`config.mk`:
```
export PLATFORM = ihp-sg13g2
export DESIGN_NAME = uart_register_responder
export DESIGN_NICKNAME = d
export VERILOG_FILES = /design/src/rtl/uart_register_responder.sv
export SDC_FILE = /design/constraint.sdc
export NUM_CORES = 1
export LEC_CHECK = 0
export BUFFER_PORTS_ARGS = -buffer_cell sg13g2_buf_2
export CAP_MARGIN = 10
export CELL_PAD_IN_SITES_DETAIL_PLACEMENT = 1
export CELL_PAD_IN_SITES_GLOBAL_PLACEMENT = 1
export CORE_AREA = 20 20 180 183
export DETAILED_ROUTE_END_ITERATION = 10
export DIE_AREA = 0 0 200 203
export PLACE_DENSITY_LB_ADDON = 0.1
export SETUP_SLACK_MARGIN = 0.15
export SYNTH_ARGS = -nofsm -noshare
export SYNTH_HDL_FRONTEND = slang
export SYNTH_SLANG_ARGS = --single-unit
export TNS_END_PERCENT = 10
```
`constraint.sdc`:
```
create_clock -name ipClk -period 1.8 [get_ports ipClk]
set_input_delay 0.09 -clock ipClk [delete_from_list [all_inputs] [get_ports ipClk]]
set_output_delay 0.09 -clock ipClk [all_outputs]
set_load 0.02 [all_outputs]
```
`src/rtl/uart_register_responder.sv`:
```
// Far-end UART packet responder: decodes host read/write requests, drives a 32-bit
// register bus and streams the response packet back through the transmitter handshake.
module uart_register_responder #(
  parameter int unsigned TIMEOUT      = 5_000_000,
  parameter int unsigned READ_TIMEOUT = 255
) (
  input  logic        ipClk,
  input  logic        ipReset,
  input  logic [7:0]  ipRxData,
  input  logic        ipRxValid,
  output logic [7:0]  opTxData,
  output logic        opTxSend,
  input  logic        ipTxBusy,
  output logic [7:0]  opAddress,
  output logic [31:0] opWrData,
  output logic        opWrEnable,
  output logic        opRdEnable,
  input  logic [31:0] ipRdData,
  input  logic        ipRdValid
);

  localparam int unsigned TimerWidth   = $clog2(TIMEOUT + 1);
  localparam int unsigned RdTimerWidth = $clog2(READ_TIMEOUT + 1);
  localparam logic [TimerWidth-1:0]   TimerLast   = TimerWidth'(TIMEOUT - 1);
  localparam logic [RdTimerWidth-1:0] RdTimerLast = RdTimerWidth'(READ_TIMEOUT - 1);

  localparam logic [7:0] SyncByte = 8'h55;
  localparam logic [7:0] OkByte   = 8'hAA;
  localparam logic [7:0] ErrByte  = 8'hEE;

  typedef enum logic [3:0] {
    StSync,
    StCmd,
    StAddr,
    StData,
    StRegWrite,
    StRegRead,
    StReadWait,
    StTxLoad,
    StTxWaitBusy,
    StTxDone
  } state_e;

  state_e                  stateQ, stateD;
  logic                    isWriteQ, isWriteD;
  logic [7:0]              addrQ, addrD;
  logic [31:0]             wrDataQ, wrDataD;
  logic [23:0]             shiftQ, shiftD;
  logic [1:0]              byteCntQ, byteCntD;
  logic [TimerWidth-1:0]   timerQ, timerD;
  logic [RdTimerWidth-1:0] rdTimerQ, rdTimerD;
  logic [5:0][7:0]         respQ, respD;
  logic [2:0]              respLastQ, respLastD;
  logic [2:0]              txIdxQ, txIdxD;
  logic                    inPacket;
  logic                    byteTimeout;

  assign inPacket    = (stateQ == StCmd) || (stateQ == StAddr) || (stateQ == StData);
  assign byteTimeout = !ipRxValid && (timerQ == TimerLast);

  assign opAddress = addrQ;
  assign opWrData  = wrDataQ;

  always_ff @(posedge ipClk or negedge ipReset) begin
    if (!ipReset) begin
      stateQ    <= StSync;
      isWriteQ  <= 1'b0;
      addrQ     <= '0;
      wrDataQ   <= '0;
      shiftQ    <= '0;
      byteCntQ  <= '0;
      timerQ    <= '0;
      rdTimerQ  <= '0;
      respQ     <= '0;
      respLastQ <= '0;
      txIdxQ    <= '0;
    end else begin
      stateQ    <= stateD;
      isWriteQ  <= isWriteD;
      addrQ     <= addrD;
      wrDataQ   <= wrDataD;
      shiftQ    <= shiftD;
      byteCntQ  <= byteCntD;
      timerQ    <= timerD;
      rdTimerQ  <= rdTimerD;
      respQ     <= respD;
      respLastQ <= respLastD;
      txIdxQ    <= txIdxD;
    end
  end

  always_comb begin
    stateD     = stateQ;
    isWriteD   = isWriteQ;
    addrD      = addrQ;
    wrDataD    = wrDataQ;
    shiftD     = shiftQ;
    byteCntD   = byteCntQ;
    timerD     = '0;
    rdTimerD   = '0;
    respD      = respQ;
    respLastD  = respLastQ;
    txIdxD     = txIdxQ;
    opWrEnable = 1'b0;
    opRdEnable = 1'b0;
    opTxSend   = 1'b0;
    opTxData   = 8'h00;

    // Idle-cycle counter only runs mid-packet; any received byte clears it.
    if (inPacket && !ipRxValid && (timerQ != TimerLast)) begin
      timerD = timerQ + 1'b1;
    end

    unique case (stateQ)
      StSync: begin
        if (ipRxValid && (ipRxData == SyncByte)) begin
          stateD = StCmd;
        end
      end
      StCmd: begin
        if (ipRxValid) begin
          if (ipRxData == 8'h00) begin
            isWriteD = 1'b0;
            stateD   = StAddr;
          end else if (ipRxData == 8'h01) begin
            isWriteD = 1'b1;
            stateD   = StAddr;
          end else begin
            stateD = StSync;
          end
        end else if (byteTimeout) begin
          stateD = StSync;
        end
      end
      StAddr: begin
        if (ipRxValid) begin
          addrD    = ipRxData;
          byteCntD = '0;
          stateD   = isWriteQ ? StData : StRegRead;
        end else if (byteTimeout) begin
          stateD = StSync;
        end
      end
      StData: begin
        // Partial data lives in shiftQ so an aborted packet never disturbs opWrData.
        if (ipRxValid) begin
          if (byteCntQ == 2'd3) begin
            wrDataD = {ipRxData, shiftQ};
            stateD  = StRegWrite;
          end else begin
            shiftD   = {ipRxData, shiftQ[23:8]};
            byteCntD = byteCntQ + 2'd1;
          end
        end else if (byteTimeout) begin
          stateD = StSync;
        end
      end
      StRegWrite: begin
        opWrEnable = 1'b1;
        respD[0]   = OkByte;
        respD[1]   = addrQ;
        respLastD  = 3'd1;
        txIdxD     = '0;
        stateD     = StTxLoad;
      end
      StRegRead: begin
        opRdEnable = 1'b1;
        stateD     = StReadWait;
      end
      StReadWait: begin
        if (ipRdValid) begin
          respD[0]  = OkByte;
          respD[1]  = addrQ;
          respD[2]  = ipRdData[7:0];
          respD[3]  = ipRdData[15:8];
          respD[4]  = ipRdData[23:16];
          respD[5]  = ipRdData[31:24];
          respLastD = 3'd5;
          txIdxD    = '0;
          stateD    = StTxLoad;
        end else if (rdTimerQ == RdTimerLast) begin
          respD[0]  = ErrByte;
          respD[1]  = addrQ;
          respLastD = 3'd1;
          txIdxD    = '0;
          stateD    = StTxLoad;
        end else begin
          rdTimerD = rdTimerQ + 1'b1;
        end
      end
      StTxLoad: begin
        opTxData = respQ[txIdxQ];
        if (!ipTxBusy) begin
          stateD = StTxWaitBusy;
        end
      end
      StTxWaitBusy: begin
        opTxData = respQ[txIdxQ];
        opTxSend = 1'b1;
        if (ipTxBusy) begin
          if (txIdxQ == respLastQ) begin
            stateD = StTxDone;
          end else begin
            txIdxD = txIdxQ + 3'd1;
            stateD = StTxLoad;
          end
        end
      end
      StTxDone: begin
        if (!ipTxBusy) begin
          stateD = StSync;
        end
      end
      default: stateD = StSync;
    endcase
  end

endmodule

```
# Word level (Yosys, flattened, before mapping)
# Cells that the tools add are included.
# W data, S select, Z words.
# totals
mem_bits_rw	0
reg_bits	156
romBits	0
latchBits	0
memories	0
word_cells	114
input_bits	45
# classes
n_reduce_logical	23
mux	43
shifts	0
add_sub_neg	4
n_lt_le_gt_ge	1
n_bitwise	1
n_div	0
eq_ne	26
mul	0
# ops
cell	n
$mux W4	12
$mux W8	5
$pmux W4 S10	1
$mux W16	2
$pmux W16 S2	1
$bmux W8 S3	1
$add A23 B1 Y23 const B	1
$eq A23 B23 Y1 const B	1
$mux W23	1
$ne A23 B23 Y1 const B	1
$mux W3	7
$eq A4 B3 Y1 const B	4
$ne A2 B2 Y1 const B	8
$mux W2	5
$pmux W3 S3	1
$reduce_and A3 Y1	3
$add A8 B1 Y8 const B	1
$eq A4 B2 Y1 const B	2
$eq A4 B4 Y1 const B	2
$eq A8 B1 Y1 const B	1
$eq A8 B7 Y1 const B	1
$eq A8 B8 Y1 const B	1
$logic_not A8 Y1	1
$reduce_and A4 Y1	2
other kinds (21)	33

# Depth between registers and ports, before layout
# Gate-level depths: netlist (run 1).
# logic_depth
ltp_word	6
ltp_mapped	9
ltp_nobuf	6

# Worst setup path after synthesis (run 1)
# OpenSTA, ideal clock, no wires.
# synth_path
kind	reg2reg
startpoint	reg timerQ[0]
endpoint	reg timerQ[19]
setup_time_ps	119
stages_incl_launch_ff	8
period_less_slack_ps	1293
n_path_buf	1
arrival_time_ps	1174
path_slack_ps	507
t_required_ps	1681
path_cell_list	dfrbpq_1 -> nand4_1 -> buf_4 -> nor4_2 -> and4_1 -> nand3_1 -> xnor2_1 -> nor2_2
# synth_via
elab_chain_len	3
elab_cells_between_ends	4
# synth_rtl
item	line_no	rtl
from (decl)	50	logic [TimerWidth-1:0] timerQ, timerD;
from (signal assigned)	84	timerQ <= timerD;
branches (longest 2 deep; another with $add A23 B1 Y23)	n/a	
$mux W23 (*)	110	if (inPacket && !ipRxValid && (timerQ != TimerLast)) begin
net timerD[19]	50	
# Mark *: on every way through the listed nets, which the timed path passes.
# A chain may end at the register's enable or synchronous reset.

# Final worst setup path (run 1)
# layout_path
startpoint	reg txIdxQ[0]
endpoint	out opTxData[3]
# layout_via
elab_chain_len	3
# layout_rtl
item	line_no	rtl
from (decl)	54	logic [2:0] txIdxQ, txIdxD;
from (signal assigned)	88	txIdxQ <= txIdxD;
$bmux W8 S3	192, 198	
$mux W8 (implied by the code)	192, 198	
$mux W8	n/a	
to (decl)	11	output logic [7:0] opTxData,
# No other way between the ends. The select of a mux whose other input is x is not followed.

==> flow_summary.json, run 1 <==
{
  "outcome": "finished with violations",
  "violations": "fanout limit",
  "clock_latency_ns": 0.37,
  "final-hold-violation-count": 0,
  "cts_tree": "done",
  "cts_made_buffers": 49,
  "synth-warning-count": 1,
  "setup_slack_ns": 0.253,
  "ys_ff_latch": 148,
  "gr-total-overflow": 0,
  "timing.final.crit_share": 0.859,
  "synthSimpleGateAreaFrac": 0.103,
  "fin_cells": 749,
  "wl_per_cell_um": 30.9,
  "diodes": 0,
  "rows": 42,
  "globalRoutemetal2Util": 0.196,
  "slew_headroom": 0.823,
  "ant_nets": 0,
  "dpl_cell_area_um2": 13100,
  "fmax_ghz": 0.647,
  "seqPwrFrac": 0.518,
  "io_buffer_count": 95,
  "critical_path_required_ns": 1.71,
  "finish.instance_area_um2": 15300,
  "hp-class": "in2reg",
  "use_metal3": 0.122,
  "cp_max_fo": 8,
  "max_cap_viol_count": 0,
  "syn_to_final_growth_pct": 27.0,
  "num_io_pins": 96,
  "grt_max_degree": 17,
  "totalWireLength_um": 23100,
  "place_congestion": 0.465,
  "cpPeakStageDelay_ns": 0.30,
  "dp_hpwl_um": 16900,
  "cp_cell_sequence": "buf_1, mux4_1, a22oi_1, nor2_1, buf_2",
  "drtIter0Drc": 185,
  "ir_drop_v": 0.00705,
  "n_fill_cell": 1456,
  "synth_area_leaders": "dfrbpq_1 60%, mux2_1 17%, nor2_1 2.9%, xor2_1 2.2%, mux4_1 1.9%",
  "die_h_um": 203,
  "synth_nets": 580,
  "p_switching_mw": 2.49,
  "synth_area_per_cell_um2": 22.6,
  "clk_pin_slew_ns": 0.03,
  "tap_cells": 0,
  "synthCells": 535,
  "fp.dieW_um": 200,
  "wl_metal4_um": 257,
  "finalSetupViolCount": 0,
  "multi_input_area_um2": 4410,
  "utilization": 0.604,
  "drv_fanout": 1,
  "dr.pass1.iters": 4,
  "p_per_area_nw_per_um2": 786,
  "grt_use_metal4": 0,
  "dp.cells": 647,
  "p_clk_frac": 0.316,
  "rsz0062_at_grt": "yes",
  "drc": 0,
  "tightest_slew_ns": 0.443,
  "antenna_found_initial": 0,
  "die_area_um2": 40600,
  "clkSinkCount": 148,
  "worstPathArrival_ns": 1.46,
  "vias_per_cell": 6.20,
  "yosysTopAreaCellShare": 0.600,
  "synth-compound-area-share": 0.0329,
  "grt_pass1_vias": 5279,
  "wl_metal2_um": 12800,
  "pwr-share-comb": 0.166,
  "p_int_mw": 9.55,
  "grt.total_usage": 0.0777,
  "nets": 784,
  "register_area_um2": 7250,
  "yosysSeqAreaShare": 0.600,
  "synth_area_leader_cell": "dfrbpq_1",
  "synth_comb_area_leader": "multiplexers",
  "busiest_layer": "Metal2",
  "final_period_minus_worst_setup_slack_ns": 1.55,
  "synth.area.mux_share": 0.192,
  "synth.distinct_cells": 32,
  "h-tree-depth": 5,
  "swShare": 0.207,
  "dp_slack_ns": 0.277,
  "vias": 4642,
  "grt_pass1_wl_um": 36700,
  "slew_violations": 0,
  "cts_max_path_buffers": 3,
  "cts_setup_buffers": 0,
  "totalNegativeSetupSlack_ns": 0,
  "drive_above_1_share": 0.222,
  "cts-root-buf": "buf_8",
  "wl_metal3_um": 10100,
  "syn-cell-area_um2": 12100,
  "initial_utilization": 0.476,
  "clock_skew_ns": 0.0112,
  "startpoint_type": "flop",
  "path_class": "reg2out",
  "synthXorXnorAreaFrac": 0.0361,
  "worst_setup_path_end_kind": "primary output",
  "cp_slowest_cell": "mux4_1",
  "fp.coreArea_um2": 25400,
  "power_leakage_nw": 685
}
## sequential cells by signal (all words and copies together) (netlist names)
register,flops
opWrData,32
respQ,41
timerQ,23
opAddress,8
respLastQ,2
shiftQ,24
byteCntQ,2
txIdxQ,3
isWriteQ,1
rdTimerQ,8
stateQ,4
## repair_timing
item,4_1_cts,5_1_grt
hold endpoints to repair,58,0
cloned,0,0
pin swaps,0,1
hold buffers,41,0
gates resized for setup,1,6
setup endpoints to repair,5,22
## cells in the mapped netlist
master,n
a21o_1,3
nor3_1,5
buf_4,2
nand3b_1,1
inv_1,19
a22oi_1,12
and2_1,6
nor4_2,1
nor2_1,48
o21ai_1,16
and3_1,1
nand4_1,7
xor2_1,18
nor2_2,2
nand2_1,21
mux2_1,115
nand2b_1,6
nor4_1,7
nand3_1,13
buf_2,18
a221oi_1,2
nor2b_1,6
and4_1,5
or2_1,4
mux4_1,6
or4_1,2
xnor2_1,12
buf_1,19
dfrbpq_1,148
or3_1,2
nor3_2,2
a21oi_1,6
## worst max-delay path, delay by kind of cell (launching register included)
family                 cells  cell delay [ns]
buffers and inverters      2             0.35
muxes                      1             0.30
DFF                        1             0.28
AOI/OAI and AO/OA          1             0.10
and+or+nand+nor            1             0.06
## kinds of logic after synthesis
logic type      Yosys count
buf+inv                  58
simple gates            139
compound gates           39
xor+xnor                 30
mux                     121
flops                   148
## final cells by class
class,count,area share
sequential,148,0.473
multi-input combinational,329,0.288
clock buffer,49,0.0981
clock inverter,12,0.00426
inverter,19,0.00674
timing repair buffer,192,0.131
## metrics by stage
step,hold slack [ns],total power [mW]
4_1_cts,0.0408,12.1
6_report,0.0520,12.0
3_3_place_gp,0.282,8.15
5_1_grt,0.0461,12.5
2_1_floorplan,0.186,7.54
3_5_place_dp,0.283,8.21
## layer usage
metal / up-vias / share of wire
Metal5: - / 0
Metal4: 0 / 0.011
Metal3: 39 / 0.44
Metal1: 2408 / -
Metal2: 2195 / 0.55
## layout by cell type, fill, tap and decap left out, drive strengths merged, types with 2 or more instances in the layout
cell | Yosys | layout
a21o | 3 | 3
a21oi | 6 | 6
a221oi | 2 | 2
a22oi | 12 | 12
and2 | 6 | 6
and4 | 5 | 5
buf | 39 | 200
dfrbpq | 148 | 148
dlygate4sd3 | 0 | 41
inv | 19 | 31
mux2 | 115 | 115
mux4 | 6 | 6
nand2 | 21 | 21
nand2b | 6 | 6
nand3 | 13 | 13
nand4 | 7 | 7
nor2 | 50 | 50
nor2b | 6 | 6
nor3 | 7 | 7
nor4 | 8 | 8
o21ai | 16 | 16
or2 | 4 | 4
or3 | 2 | 2
or4 | 2 | 2
xnor2 | 12 | 12
xor2 | 18 | 18
## power by group through the flow
stage / clock network (mW) / registers (mW) / logic (mW)
5_1_grt: 4.02 / 6.33 / 2.19
2_1_floorplan: 0 / 6.17 / 1.37
3_5_place_dp: 0 / 6.28 / 1.93
3_3_place_gp: 0 / 6.25 / 1.90
4_1_cts: 3.85 / 6.25 / 2.02
6_report: 3.81 / 6.24 / 2.00
## final timing paths
path | start | to | slack (ns) | cells past startpoint
max | txIdxQ[0] | opTxData[3] | 0.25 | 5
min | ipRxValid | isWriteQ | 0.05 | 5
max reg2reg | stateQ[1] | shiftQ[18] | 0.34 | 5
min reg2reg | rdTimerQ[0] | rdTimerQ[0] | 0.30 | 1
max in group asynchronous | ipReset | opWrData[4] | 1.19 | 4
min in group asynchronous | ipReset | timerQ[0] | 0.15 | 2
Note: power is estimated with default switching activity, not from simulation.
==> inputs of run 2 (changes only) <==
--- a/config.mk
+++ b/config.mk
@@ -5,7 +5,7 @@
 export SDC_FILE = /design/constraint.sdc
 export NUM_CORES = 1
 export LEC_CHECK = 0
-export BUFFER_PORTS_ARGS = -buffer_cell sg13g2_buf_2
+export BUFFER_PORTS_ARGS = -buffer_cell sg13g2_buf_1
 export CAP_MARGIN = 10
 export CELL_PAD_IN_SITES_DETAIL_PLACEMENT = 1
 export CELL_PAD_IN_SITES_GLOBAL_PLACEMENT = 1
==> flow_summary.json, run 2 (same netlist as run 1, synthesis figures left out) <==
{
  "vias_per_cell": 6.15,
  "grt_pass1_wl_um": 36100,
  "grt_max_degree": 17,
  "p_per_area_nw_per_um2": 792,
  "tightest_slew_ns": 0.368,
  "clkSinkCount": 148,
  "diodes": 0,
  "finalSetupViolCount": 0,
  "hp-class": "in2reg",
  "drtIter0Drc": 164,
  "dr.pass1.iters": 4,
  "syn_to_final_growth_pct": 25.2,
  "totalWireLength_um": 23100,
  "largest-register": "respQ",
  "grt.total_usage": 0.0771,
  "tap_cells": 0,
  "largest_reg_flops": 41,
  "num_io_pins": 96,
  "worst_setup_path_end_kind": "primary output",
  "timing.final.crit_share": 0.879,
  "drive_above_1_share": 0.0956,
  "initial_utilization": 0.476,
  "cp_max_fo": 8,
  "ant_nets": 0,
  "antenna_found_initial": 0,
  "max_cap_viol_count": 0,
  "violations": "fanout limit",
  "worstPathArrival_ns": 1.49,
  "drc": 0,
  "path_class": "reg2out",
  "outcome": "finished with violations",
  "drv_fanout": 1,
  "startpoint_type": "flop",
  "clk_pin_slew_ns": 0.02,
  "layout_common_cells": "146 x dfrbpq_1, 144 x buf_1, 115 x mux2_1",
  "cts_made_buffers": 49,
  "total_power_mw": 12.0,
  "vias": 4633,
  "clock_skew_ns": 0.00612,
  "ir_drop_v": 0.0190,
  "cts-root-buf": "buf_8",
  "cts_tree": "done",
  "finish.instance_area_um2": 15100,
  "critical_path_required_ns": 1.71,
  "gr-total-overflow": 0,
  "final-hold-violation-count": 0,
  "clock_latency_ns": 0.37,
  "io_buffer_count": 95,
  "h-tree-depth": 5,
  "power_leakage_nw": 694,
  "final_period_minus_worst_setup_slack_ns": 1.58,
  "dp_hpwl_um": 16900,
  "wl_per_cell_um": 30.7,
  "totalNegativeSetupSlack_ns": 0,
  "die_area_um2": 40600,
  "slew_violations": 0,
  "slew_headroom": 0.853,
  "dpl_cell_area_um2": 12900,
  "nets": 788,
  "die_h_um": 203,
  "cts_max_path_buffers": 3,
  "fp.coreArea_um2": 25400,
  "fmax_ghz": 0.632,
  "fp.dieW_um": 200,
  "place_congestion": 0.463,
  "mostFrequentLayoutCell": "dfrbpq_1",
  "grt_pass1_vias": 5241,
  "rows": 42,
  "rsz0062_at_grt": "yes"
}
run 2: changes by cell type in the layout (fill, tap and decap cells not counted), moves of 3 or more:
cell / before / now
buf_1: 45 / 144
dlygate4sd3_1: 41 / 38
buf_8: 36 / 33
buf_2: 103 / 13
run 2: final cells by class:
class | count | area, um2
clock buffers | 49 | 1500
flip-flops and latches | 148 | 7250
multi-input cells | 329 | 4400
clock inverters | 12 | 65.3
repair buffers | 196 | 1800
inverters | 19 | 103
fillers | 1456 | 10300
run 2: path summary, 6_finish.rpt:
kind                             start           to  slack, ns  cells after the start
max in group asynchronous      ipReset  opWrData[2]       1.11                      4
max                          stateQ[0]  opTxData[6]       0.22                      7
min in group asynchronous      ipReset   timerQ[18]       0.07                      1
min                        ipRxData[2]   shiftQ[18]       0.02                      2
max reg2reg                  timerQ[0]   timerQ[19]       0.29                      6
min reg2reg                byteCntQ[1]  byteCntQ[1]       0.31                      2
run 2: worst max-delay path: stages (launching register included):
cell and delay (ns):
dfrbpq_1 0.21, buf_2 0.14, nor3_2 0.12, nand2_1 0.11, buf_1 0.14, and2_2 0.16, nor2_1 0.10, buf_1 0.14
run 2: per-stage QoR:
stage               setup slack [ns]   util  hold slack, ns  std cells
detailed placement             0.297  0.509           0.283        653
global placement               0.377  0.509           0.281        653
finish                         0.218  0.596          0.0230        753
CTS                            0.141  0.595        0.000228        752
global route                   0.113  0.596          0.0173        753
floorplan                      0.507      -           0.186        535
run 2: timing repair:
action                     CTS  global route
resized for setup            5             4
hold endpoints to repair    46             0
setup endpoints to repair    8             9
hold buffers                38             0
pin swaps                    0             1
setup buffers                0             1
run 2: report_power, final:
group | internal (mW) | switching (mW)
registers | 5.81 | 0.434
clock network | 2.65 | 1.15
logic | 1.02 | 0.903
total | 9.49 | 2.49
run 2: per-layer routing:
metal   global-route usage  routed length, um  vias up
Metal3               0.119              10000       42
Metal5                   0                  0        -
Metal4                   0                205        0
Metal1                   -                  -     2415
Metal2               0.197              12900     2176
==> inputs of run 3 (changes only) <==
--- a/config.mk
+++ b/config.mk
@@ -5,13 +5,13 @@
 export SDC_FILE = /design/constraint.sdc
 export NUM_CORES = 1
 export LEC_CHECK = 0
-export BUFFER_PORTS_ARGS = -buffer_cell sg13g2_buf_1
 export CAP_MARGIN = 10
 export CELL_PAD_IN_SITES_DETAIL_PLACEMENT = 1
 export CELL_PAD_IN_SITES_GLOBAL_PLACEMENT = 1
-export CORE_AREA = 20 20 180 183
+export CORE_AREA = 20 20 174 177
 export DETAILED_ROUTE_END_ITERATION = 10
-export DIE_AREA = 0 0 200 203
+export DIE_AREA = 0 0 194 197
+export DONT_BUFFER_PORTS = 1
 export PLACE_DENSITY_LB_ADDON = 0.1
 export SETUP_SLACK_MARGIN = 0.15
 export SYNTH_ARGS = -nofsm -noshare
==> flow_summary.json, run 3 (same netlist as run 1, synthesis figures left out) <==
{
  "outcome": "finished with violations",
  "violations": "fanout limit",
  "worstPathArrival_ns": 1.79,
  "initial_utilization": 0.520,
  "cp.depth": 7,
  "clock_latency_ns": 0.37,
  "cp_slowest_cell": "a221oi_1",
  "cp_max_fo": 8,
  "clock_skew_ns": 0.00563,
  "dp.cells": 532,
  "wl_metal2_um": 12700,
  "utilization": 0.625,
  "vias_per_cell": 6.54,
  "r2r_slack_ns": 0.24,
  "vias": 4194,
  "cpPeakStageDelay_ns": 0.29,
  "r2r_start": "stateQ[2]",
  "largest_reg_flops": 41,
  "dp_hpwl_um": 14800,
  "totalNegativeSetupSlack_ns": 0,
  "largest-register": "respQ",
  "syn_to_final_growth_pct": 20.3,
  "dr.pass1.iters": 4,
  "rsz0062_at_grt": "yes",
  "cts_made_buffers": 49,
  "drive_above_1_share": 0.119,
  "critical_path_required_ns": 2.03,
  "power_leakage_nw": 613,
  "worst-r2r-cell-count": 7,
  "hp-class": "in2reg",
  "num_io_pins": 96,
  "h-tree-depth": 5,
  "wl_per_cell_um": 34.8,
  "die_area_um2": 38200,
  "io_buffer_count": 0,
  "fin_cells": 641,
  "rows": 40,
  "startpoint_type": "flop",
  "path_delay_family": "simple AND/OR/NAND/NOR gates",
  "ant_nets": 0,
  "wl_metal3_um": 9530,
  "finalSetupViolCount": 0,
  "drc": 0,
  "reg2reg_to": "stateQ[1]",
  "wl_metal4_um": 81,
  "slew_headroom": 0.818,
  "place_congestion": 0.493,
  "mostFrequentLayoutCell": "dfrbpq_1",
  "tap_cells": 0,
  "cts_max_path_buffers": 3,
  "layout_common_cells": "148 x dfrbpq_1, 115 x mux2_1, 46 x dlygate4sd3_1",
  "total_power_mw": 11.9,
  "drv_fanout": 4,
  "dpl_cell_area_um2": 12100,
  "slew_violations": 0,
  "grt_max_degree": 149,
  "finish.instance_area_um2": 14500,
  "cts_setup_buffers": 0,
  "final-hold-violation-count": 0,
  "clk_pin_slew_ns": 0.03,
  "drtIter0Drc": 192,
  "whs_ns": 0.00735,
  "crit_start": "stateQ[2]",
  "tightest_slew_ns": 0.456,
  "grt_pass1_vias": 4659,
  "cts_tree": "done",
  "worst_setup_path_end_kind": "flop",
  "final_period_minus_worst_setup_slack_ns": 1.56,
  "totalWireLength_um": 22300,
  "fmax_ghz": 0.642,
  "antenna_found_initial": 0,
  "setup_slack_ns": 0.243,
  "cp_cell_sequence": "buf_1, nor2b_2, mux2_1, a221oi_1, nand3_1, or2_1, a22oi_1",
  "crit_buf_inv": 1,
  "cts-root-buf": "buf_8",
  "path_class": "reg2reg",
  "timing.final.crit_share": 0.865,
  "grt_pass1_wl_um": 33600,
  "gr-total-overflow": 0,
  "clkSinkCount": 148,
  "fp.coreArea_um2": 23200,
  "n_fill_cell": 1239,
  "dp_slack_ns": 0.295,
  "ir_drop_v": 0.0261,
  "max_cap_viol_count": 0,
  "grt.total_usage": 0.0777,
  "worstSetupEndpoint": "stateQ[1]",
  "nets": 676,
  "die_h_um": 197,
  "p_per_area_nw_per_um2": 818,
  "fp.dieW_um": 194,
  "diodes": 0
}
run 3: where the power goes:
| group | internal [mW] | switching, mW |
|---|---|---|
| registers | 5.81 | 0.596 |
| logic | 0.951 | 0.714 |
| clock network | 2.65 | 1.15 |
run 3: worst min-delay path by stage:
| stage | startpoint | end | slack, ns | cells after the start |
|---|---|---|---|---|
| 5_1_grt | ipRdValid | respQ[24] | 0.01 | 2 |
| 4_1_cts | ipReset | opWrData[6] | -0.12 | 0 |
| 3_3_place_gp | ipRxData[0] | isWriteQ | 0.19 | 2 |
| 2_1_floorplan | ipReset | byteCntQ[0] | 0.19 | 0 |
| 3_5_place_dp | ipRxData[0] | isWriteQ | 0.21 | 2 |
| 6_report | ipRxData[7] | isWriteQ | 0.007 | 4 |
run 3: area by class of cell:
cell class                 count  area [um2]  share of cell area
multi-input combinational    329        4430               0.305
clock buffer                  49        1500               0.104
sequential                   148        7250               0.499
inverter                      19         103             0.00712
timing repair buffer          84        1170              0.0804
clock inverter                12        65.3             0.00450
run 3: repair_timing:
| item | in CTS | in global routing |
|---|---|---|
| hold buffers | 44 | 4 |
| gates resized for setup | 1 | 11 |
| endpoints found under the hold margin | 193 | 83 |
| setup endpoints to repair | 6 | 9 |
run 3: tightest hold or removal path: stages:
cell	delay, ns
nor4_1	0.03
nand2_1	0.04
nor4_1	0.06
o21ai_1	0.08
run 3: per-layer routing:
metal | vias to the layer above | part of all wire | global-route usage
Metal1 | 2185 | - | -
Metal2 | 1991 | 0.57 | 0.196
Metal3 | 18 | 0.43 | 0.121
Metal4 | 0 | 0.0036 | 0
Metal5 | - | 0 | 0
